$ cat src/rtl/pipe_hazard_ctrl.sv
// rtl/pipe_hazard_ctrl.sv - pipeline stall/flush sequencer with cache-miss wait FSM
// Optional performance counters built only when PIPE_PERF_CNT_EN is defined.
module pipe_hazard_ctrl #(
  parameter int MEM_TIMEOUT = 1023,
  parameter int CNT_W       = 32
) (
  input  logic             clk_i,
  input  logic             rst_i,
  input  logic             idex_memread_i,
  input  logic [4:0]       idex_rd_i,
  input  logic [4:0]       ifid_rs1_i,
  input  logic [4:0]       ifid_rs2_i,
  input  logic             branch_taken_i,
  input  logic             mem_req_i,
  input  logic             mem_hit_i,
  input  logic             mem_ack_i,
  output logic             pc_write_o,
  output logic             ifid_write_o,
  output logic             ifid_flush_o,
  output logic             idex_bubble_o,
  output logic             mem_stall_o,
  output logic             mem_err_o,
  output logic [CNT_W-1:0] stall_cnt_o,
  output logic [CNT_W-1:0] lu_cnt_o,
  output logic [CNT_W-1:0] flush_cnt_o
);

  localparam int WW = $clog2(MEM_TIMEOUT + 1);
  localparam logic [WW-1:0] TMO = WW'(MEM_TIMEOUT);

  typedef enum logic {RUN = 1'b0, MEM_WAIT = 1'b1} state_t;

  state_t          state_q, state_d;
  logic [WW-1:0]   wait_cnt_q, wait_cnt_d;
  logic            mem_err_q, mem_err_d;
  logic            load_use;
  logic            miss;
  logic            stall;

  always_comb begin
    state_d    = state_q;
    wait_cnt_d = wait_cnt_q;
    mem_err_d  = mem_err_q;
    stall      = 1'b0;
    load_use   = idex_memread_i && (idex_rd_i != 5'd0) &&
                 ((idex_rd_i == ifid_rs1_i) || (idex_rd_i == ifid_rs2_i));
    miss       = (state_q == RUN) && mem_req_i && !mem_hit_i;

    case (state_q)
      RUN: begin
        if (miss) begin
          stall      = 1'b1;
          state_d    = MEM_WAIT;
          wait_cnt_d = '0;
        end
      end
      MEM_WAIT: begin
        if (mem_ack_i) begin
          state_d = RUN;
        end else begin
          stall = 1'b1;
          if (wait_cnt_q != TMO) wait_cnt_d = wait_cnt_q + 1'b1;
          // error flags on the same edge that the wait counter reaches the limit
          if (wait_cnt_d == TMO) mem_err_d = 1'b1;
        end
      end
      default: state_d = RUN;
    endcase

    pc_write_o    = 1'b1;
    ifid_write_o  = 1'b1;
    ifid_flush_o  = 1'b0;
    idex_bubble_o = 1'b0;
    mem_stall_o   = 1'b0;
    if (rst_i) begin
      pc_write_o    = 1'b0;
      ifid_write_o  = 1'b0;
      ifid_flush_o  = 1'b1;
      idex_bubble_o = 1'b1;
    end else if (stall) begin
      pc_write_o   = 1'b0;
      ifid_write_o = 1'b0;
      mem_stall_o  = 1'b1;
    end else if (load_use) begin
      pc_write_o    = 1'b0;
      ifid_write_o  = 1'b0;
      idex_bubble_o = 1'b1;
    end else if (branch_taken_i) begin
      ifid_flush_o = 1'b1;
    end
  end

  always_ff @(posedge clk_i) begin
    if (rst_i) begin
      state_q    <= RUN;
      wait_cnt_q <= '0;
      mem_err_q  <= 1'b0;
    end else begin
      state_q    <= state_d;
      wait_cnt_q <= wait_cnt_d;
      mem_err_q  <= mem_err_d;
    end
  end

  assign mem_err_o = mem_err_q;

`ifdef PIPE_PERF_CNT_EN
  logic [CNT_W-1:0] stall_cnt_q, stall_cnt_d;
  logic [CNT_W-1:0] lu_cnt_q, lu_cnt_d;
  logic [CNT_W-1:0] flush_cnt_q, flush_cnt_d;
  logic             lu_fire, br_fire;

  always_comb begin
    lu_fire     = idex_bubble_o && !rst_i;
    br_fire     = ifid_flush_o && !rst_i;
    stall_cnt_d = stall_cnt_q;
    lu_cnt_d    = lu_cnt_q;
    flush_cnt_d = flush_cnt_q;
    if (mem_stall_o && !(&stall_cnt_q)) stall_cnt_d = stall_cnt_q + 1'b1;
    if (lu_fire && !(&lu_cnt_q))        lu_cnt_d    = lu_cnt_q + 1'b1;
    if (br_fire && !(&flush_cnt_q))     flush_cnt_d = flush_cnt_q + 1'b1;
  end

  always_ff @(posedge clk_i) begin
    if (rst_i) begin
      stall_cnt_q <= '0;
      lu_cnt_q    <= '0;
      flush_cnt_q <= '0;
    end else begin
      stall_cnt_q <= stall_cnt_d;
      lu_cnt_q    <= lu_cnt_d;
      flush_cnt_q <= flush_cnt_d;
    end
  end

  assign stall_cnt_o = stall_cnt_q;
  assign lu_cnt_o    = lu_cnt_q;
  assign flush_cnt_o = flush_cnt_q;
`else
  assign stall_cnt_o = '0;
  assign lu_cnt_o    = '0;
  assign flush_cnt_o = '0;
`endif

endmodule

$ cat config.mk
export PLATFORM = asap7
export DESIGN_NAME = pipe_hazard_ctrl
export DESIGN_NICKNAME = d
export VERILOG_FILES = /design/src/rtl/pipe_hazard_ctrl.sv
export SDC_FILE = /design/constraint.sdc
export NUM_CORES = 1
export LEC_CHECK = 0
export BUFFER_PORTS_ARGS = -buffer_cell BUFx2_ASAP7_75t_R
export CELL_PAD_IN_SITES_DETAIL_PLACEMENT = 1
export CELL_PAD_IN_SITES_GLOBAL_PLACEMENT = 1
export CORE_MARGIN = 1.5
export CORE_UTILIZATION = 31
export CORNER = WC
export DETAILED_ROUTE_END_ITERATION = 10
export HOLD_SLACK_MARGIN = 2.0
export PLACE_DENSITY_LB_ADDON = 0.1
export SYNTH_ARGS = -nofsm -noshare
export SYNTH_HDL_FRONTEND = slang
export SYNTH_SLANG_ARGS = --single-unit
$ cat constraint.sdc
# times in ps, capacitances in fF
create_clock -name clk_i -period 920 [get_ports clk_i]
set_input_delay 0 -clock clk_i [delete_from_list [all_inputs] [get_ports clk_i]]
set_output_delay 0 -clock clk_i [all_outputs]
set_load 5 [all_outputs]
==> results of run 1 <==
[worst paths after layout]
check	from	endpoint	slack, ps	cells after the start
max	wait_cnt_q[0]$_SDFFE_PP0P_	mem_err_o$_SDFFE_PP0P_	523	5
min	rst_i	wait_cnt_q[7]$_SDFFE_PP0P_	9	3
max reg2reg	wait_cnt_q[0]$_SDFFE_PP0P_	mem_err_o$_SDFFE_PP0P_	523	5
min reg2reg	wait_cnt_q[9]$_SDFFE_PP0P_	wait_cnt_q[9]$_SDFFE_PP0P_	87	1
[tightest hold or removal path, cell delays in order]
cell,delay (ps)
BUFx2,19
BUFx2,50
AOI21x1,22
[cell type report]
cell class,count,area share
Tap cell,58,0.0804
Clock buffer,3,0.0104
Timing Repair Buffer,29,0.100
Inverter,6,0.0132
Multi-Input combinational cell,80,0.430
Tie cell,96,0.200
Sequential cell,12,0.166
[sequential cells by signal (all words and copies together) (netlist names)]
name and count:
state_q 1, mem_err_o 1, wait_cnt_q 10
[metrics by stage]
| stage | power [mW] | cell area, um^2 | std cells |
|---|---|---|---|
| after CTS | 0.0362 | 21.0 | 284 |
| after global placement | 0.0299 | 20.7 | 279 |
| after global routing | 0.0376 | 21.0 | 284 |
| after floorplan | 0.0334 | 24.5 | 296 |
| after detailed placement | 0.0298 | 20.7 | 279 |
| final | 0.0364 | 21.0 | 284 |
[kinds of logic (layout without fill, tap and decap cells)]
group,after synthesis,count (layout),share of synthesized area
AO/OA/AOI/OAI,23,23,0.129
XOR/XNOR,15,15,0.119
buffers and inverters,108,38,0.383
flip-flops,12,12,0.172
other,1,96,0.00215
AND/OR/NAND/NOR,42,42,0.195
[Yosys cell counts]
| master | instances | area, um^2 |
|---|---|---|
| AND2x2 | 2 | 0.175 |
| AND3x1 | 3 | 0.262 |
| AO21x1 | 4 | 0.350 |
| AO221x1 | 1 | 0.146 |
| AO32x1 | 1 | 0.117 |
| AOI211x1 | 1 | 0.175 |
| AOI21x1 | 2 | 0.233 |
| BUFx2 | 100 | 7.29 |
| BUFx3 | 1 | 0.0875 |
| BUFx6f | 1 | 0.146 |
| DFFHQNx1 | 12 | 3.50 |
| INVx1 | 5 | 0.219 |
| INVx2 | 1 | 0.0583 |
| NAND2x1 | 3 | 0.262 |
| NOR2x1 | 10 | 0.875 |
| NOR3x1 | 1 | 0.160 |
| OA21x2 | 8 | 0.816 |
| OA33x2 | 1 | 0.146 |
| OAI21x1 | 3 | 0.350 |
| OAI22x1 | 2 | 0.292 |
| OR2x2 | 8 | 0.700 |
| OR3x1 | 5 | 0.437 |
| OR4x1 | 5 | 0.510 |
| OR4x2 | 1 | 0.117 |
| OR5x1 | 3 | 0.350 |
| OR5x2 | 1 | 0.131 |
| TIELOx1 | 1 | 0.0437 |
| XNOR2x1 | 2 | 0.350 |
| XNOR2x2 | 3 | 0.481 |
| XOR2x2 | 10 | 1.60 |
[report_power, final]
group          internal (mW)  total [mW]  switching, mW
sequential            0.0123      0.0124       0.000146
combinational        0.00336      0.0173         0.0138
clock                0.00262     0.00665        0.00403
total                 0.0182      0.0364         0.0180
[layer usage]
layer | wire length [um] | share of wire
M7 | 0 | 0
M4 | 81 | 0.16
M2 | 163 | 0.32
M5 | 56 | 0.11
M6 | 0 | 0
M3 | 204 | 0.40
[what timing repair did]
action / CTS / global route
setup buffers: 0 / 0
hold buffers: 2 / 0
endpoints found under the hold margin: 5 / 0
==> run summary, run 1 <==
The flow ran to the end, and the final reports show no timing, DRC or antenna violations. Number of global-route vias before repair: 1375. For the global routing M4 resource utilization, the log shows 0.0467. The largest fanout of any net on the critical path was 7; the core occupancy in the finished layout was 0.334. The library cell used most frequently in the layout, excluding fill and tap cells, is TIELOx1.

The via count of the routed design is 1359, and the horizontal die dimension is 11.1 um. The number of pins with negative max-slew slack in the final report was 0. The share of the cycle needed by the critical path after routing came out at 0.432. The detailed router finished its first iteration with 8 violations.

Die span in y: 11.1 um. Across the run, the number of max-cap violations was 0. The effective utilization at floorplan is 0.324, and the routed length per placed instance is 1.78 um. TritonCTS built the clock tree. 124 I/O pins were placed.

After synthesis the netlist holds a flip-flop and latch count of 12. The mapped netlist covers 20.4 um^2. The run gives 0 as the number of hold violations in the final report. The first global-routing pass estimated 728 um of wire. The logs give 9.04 um^2 for the combined area of the multi-input logic cells and 0 for the overall overflow remaining after global route. For the maximum level of the CTS H-tree, the log shows 1. In the layout the commonest cells are TIELOx1, BUFx2, DFFHQNx1.

The type of the worst setup path is flip-flop to flip-flop. Clock-pin slew was measured on the worst setup and hold paths at 37 ps. The floorplan step defined a core boundary enclosing 63.0 um^2. The tree is rooted in a BUFx2. Summing all flip-flop and latch instances after layout gives 3.50 um^2. The cell family contributing the most delay on the critical path is simple AND/OR/NAND/NOR gates. The run gives 455 as the count of fill cells added during filler insertion.

In this run, distinct cell masters in the synthesized netlist total 30. The routed design could run at a clock period as short as 397 ps. Clock skew on the completed layout was measured at 5.11 ps. For this design, the sink count on the clock tree is 12.

The normalized max-slew margin is 0.704. Across the VDD grid, the largest voltage drop is 0.306 mV. For the final routed database, the setup TNS stands at 0 ps. The placement row count was 29; the required time at the worst-slack endpoint was 960 ps. The mean post-synth cell area was 0.101 um^2.

Maximum number of pins on one net before global-route repair: 14. Count of endpoints failing setup in the final report: 0. Setup repair after global routing left no endpoint under its margin.

In the routed design, unresolved DRC markers number 0. The clock latency on the worst-skew pair came out at 62 ps. Port buffering added 27 buffers. The critical path contains buffers and inverters numbering 0 combined.

For the number of warnings issued by yosys, the log shows 1. The most crowded layer after global routing was M3. The worst endpoint data arrival time is 437 ps, and the minimum hold slack is 8.77 ps. The largest individual stage delay along the critical path comes from the cell DFFHQNx1.

The number of vias per cell is 4.79, and the antenna diode count is 0. The tools report the number of instances in the synthesized netlist as 201. The post-detailed-route count of antenna-violating nets is 0, and the maximum cell stage delay along the critical path is 117 ps.

The logs give 0.0830 for the M3 global-route usage and 523 ps for the worst setup margin. For the number of buffers on the longest clock path, the log shows 2. The tools report the leakage power summed over all cells as 187 nW.

The total of cells resized after clock tree synthesis was 0; the timing-limited maximum frequency was 2520 MHz. From synthesis to final layout, the design area changed by 3.22%. The tools report the endpoint kind of the worst setup timing path as a flip-flop.

The net count of the finished layout is 250. The slew at the pin closest to its max-slew limit is 94.6 ps, and the M2 routing resource usage after global routing is 0.0771. The die covers 123 um^2. In this run the power density over the cells is 1730 nW/um^2.

The final layout contains routed wiring with a total length of 505 um. The global router's overall resource usage was 0.0469; the final RePlAce weighted congestion was 0.534. Before CTS, the worst setup slack after placement is 531 ps.

Traced cell by cell, the critical path runs through OR5x2, OR3x1, XNOR2x1, OAI22x1, AO32x1. TritonCTS created 3 clock buffers. The run gives 0.172 as the sequential cell area fraction in the yosys report. Fraction of layout cells with a size suffix above 1: 0.296.

The min-delay analysis places its worst path in the category input pin to flip-flop. The run gives 452 um as the post-DP HPWL. STA classifies the critical path startpoint as a flip-flop. The number of detailed-route iterations in the first pass came out at 2.
No activity file was read; power rests on OpenSTA's default activity.
==> run 2: changes to the inputs <==
CORE_UTILIZATION = 28   (was 31)
clock period = 370 ps   (was 920 ps; I/O delays follow)
==> run 2 against run 1 <==
  * Utilization decreased by 0.91 points
  * Fmax increased by 7.3%
  * Via count increased by 5.0%
  * First-iteration DRC count increased by 130%
  * Worst setup slack got worse by 520 ps
  * Cell area increased by 9.6%
  * Sequential power increased by 150%
  * Final cell count increased by 8.8%
  * Critical endpoint is now wait_cnt_q[7]$_SDFFE_PP0P_
  * Flip-flop and latch count unchanged
  * Critical path type unchanged
  * Global-route usage about the same
==> run summary, run 2 (same netlist as run 1, synthesis figures left out) <==
The flow ran to the end, and the final reports show no timing, DRC or antenna violations. STA classifies the critical path endpoint as a flip-flop. The run gives 2 (unchanged) as the number of detailed-route iterations in the first pass.

The count of maximum capacitance violations came out at 0 (unchanged). The run gives 133 um^2 (+7.8%) as the floorplan die area. The tools report the count of endpoints failing setup in the final report as 0 (unchanged).

The placed cell count is 296 (+6.1%). The run gives 0.0761 ps (-523 ps) as the worst setup margin. Antenna diode count: 0 (unchanged).

The routed length per placed instance is 1.71 um (-3.9%). Setup repair after global routing could not meet its margin everywhere. The core area was 71.0 um^2 (+13%). The number of vias per cell is 4.62 (-3.5%).

The via count of the routed design came out at 1427 (+5.0%). The power density over the cells works out to 4180 nW/um^2 (+140%). The number of CTS-inserted buffers was 3 (unchanged); the worst vdd rail ir drop was 0.696 mV (+130%).

The net total in the final layout is 270 (+8.0%). Type of the worst setup path: flip-flop to flip-flop. The tools report the overall overflow remaining after global route as 0 (unchanged). The required time at the worst-slack endpoint came out at 412 ps (-549 ps). The post-detailed-route count of antenna-violating nets is 0 (unchanged), and the register clock-pin slew on the reported worst setup and hold paths is 40 ps (+3 ps). The routed wire length on M3 is 209 um (+2.5%). The tools report the post-place setup slack as -5.96 ps (-537 ps). The tools report the post-DP HPWL as 474 um (+5.0%).

The run gives 0.287 (-0.0363) as the effective utilization at floorplan. The number of global-route vias before repair is 1471 (+7.0%), and the horizontal die dimension is 11.5 um (+3.8%). The final RePlAce weighted congestion was 0.537 (+0.64%); the power consumption was 0.0964 mW (+160%).

The flip-flop count of the largest register after layout came out at 10 (unchanged). TritonCTS built the clock tree. The detailed-route wire length was 528 um (+4.6%); the number of buffers on the longest clock path was 2 (unchanged).

The library cells used most frequently in the layout, excluding fill and tap cells, are TIELOx1, BUFx2, DFFHQNx1. The global router's overall resource usage was 0.0470 (+0.0000841); the post-route minimum period was 370 ps (-27.1 ps). The run gives 4.96 ps (-0.143 ps) as the setup clock skew after layout. STA classifies the critical path startpoint as a flip-flop. The area growth from synthesis to final layout works out to 13.1%.

The worst endpoint data arrival time was 412 ps (-26 ps). The number of pins with negative max-slew slack in the final report came out at 0 (unchanged). The fraction of layout cells with a size suffix above 1 is 0.364 (+0.0679), and the share of the cycle needed by the critical path after routing is 1.00 (+0.568).

The most flop-heavy register was wait_cnt_q. The largest fanout of any net on the critical path came out at 4 (-3). The detailed-routing wirelength on M2 is 174 um (+6.7%), and the placement row count is 31 (+6.9%).

Global-route wire length before repair: 788 um (+8.2%). The violation count after the first detailed-routing iteration was 18 (+10). Class of the tightest hold or removal check: input pin to flip-flop. The number of hold violations in the final report was 0 (unchanged); the I/O pin count was 124 (unchanged).

The slew at the pin closest to its max-slew limit is 98.8 ps (+4.24 ps), and the maximum number of pins on one net before global-route repair is 14 (unchanged). The die span in y works out to 11.5 um (+3.8%). The normalized max-slew margin was 0.691 (-0.0132). Count of buffers from port buffering: 27 (unchanged). Number of sinks handled by clock tree synthesis: 12 (unchanged). Final non-filler cell total: 309 (+8.8%). Cell at the root of the clock tree: BUFx2. The M4 routed wirelength came out at 89 um (+9.9%).

The leakage power summed over all cells was 227 nW (+21%); the maximum level of the CTS H-tree was 1 (unchanged). The library cell used most frequently in the layout, excluding fill and tap cells, is TIELOx1. For the clock latency on the worst-skew pair, the log shows 63 ps (about the same). The tools report the post-detailed-route DRC marker count as 0 (unchanged). The timing-limited maximum frequency is 2700 MHz (+7.3%).
run 2: per-layer routing:
metal  global-route usage  vias to the layer above  share of wire
M1                      -                      551              -
M2                 0.0807                      661           0.33
M3                 0.0818                      143           0.40
M4                 0.0449                       72           0.17
M5                 0.0270                        0           0.10
M6                      0                        0              0
M7                      0                        -              0
run 2: worst paths after layout:
path | start | to | slack [ps] | depth (start not counted)
worst min register to register | mem_err_o$_SDFFE_PP0P_ | mem_err_o$_SDFFE_PP0P_ | 96 | 2
worst min-delay path | rst_i | wait_cnt_q[7]$_SDFFE_PP0P_ | 8 | 3
worst max register to register | wait_cnt_q[0]$_SDFFE_PP0P_ | wait_cnt_q[7]$_SDFFE_PP0P_ | 0.08 | 5
worst max-delay path | wait_cnt_q[0]$_SDFFE_PP0P_ | wait_cnt_q[7]$_SDFFE_PP0P_ | 0.08 | 5
run 2: what timing repair did:
item,CTS,global route
pin swaps,3,5
resized for setup,0,3
hold buffers,2,0
gates cloned,0,0
setup buffers,4,3
hold endpoints to repair,5,0
endpoints found under the setup margin,1,8
run 2: area by class of cell:
type,instances,area [um^2]
tie cells,96,4.20
flip-flops and latches,12,3.50
multi-input cells,80,9.27
repair buffers,49,3.66
inverters,6,0.277
fillers,496,47.9
well taps,62,1.81
clock buffers,4,0.335
run 2: worst max-delay path: stages (launching register included):
cell and delay, ps:
DFFHQNx1 102, OR4x2 85, BUFx6f 38, OR3x1 45, OA33x2 60, AOI21x1 18
run 2: report_power, final:
part	internal (mW)	switching (mW)	leakage, nW	total [mW]
clock network	0.0103	0.0112	4.71	0.0215
registers	0.0304	0.000239	30.3	0.0307
logic	0.00929	0.0347	192	0.0442
total	0.0500	0.0461	227	0.0964
run 2: per-stage QoR:
stage | util | instance area (um^2) | setup TNS, ps | hold WS (ps)
detailed placement | 0.307 | 21.8 | -5.96 | 61.1
global route | 0.325 | 23.1 | -20.6 | 9.54
finish | 0.325 | 23.1 | 0 | 8.06
floorplan | - | 24.5 | -26.0 | 26.3
global placement | 0.307 | 21.8 | -13.4 | 61.2
CTS | 0.318 | 22.6 | -0.305 | 6.75
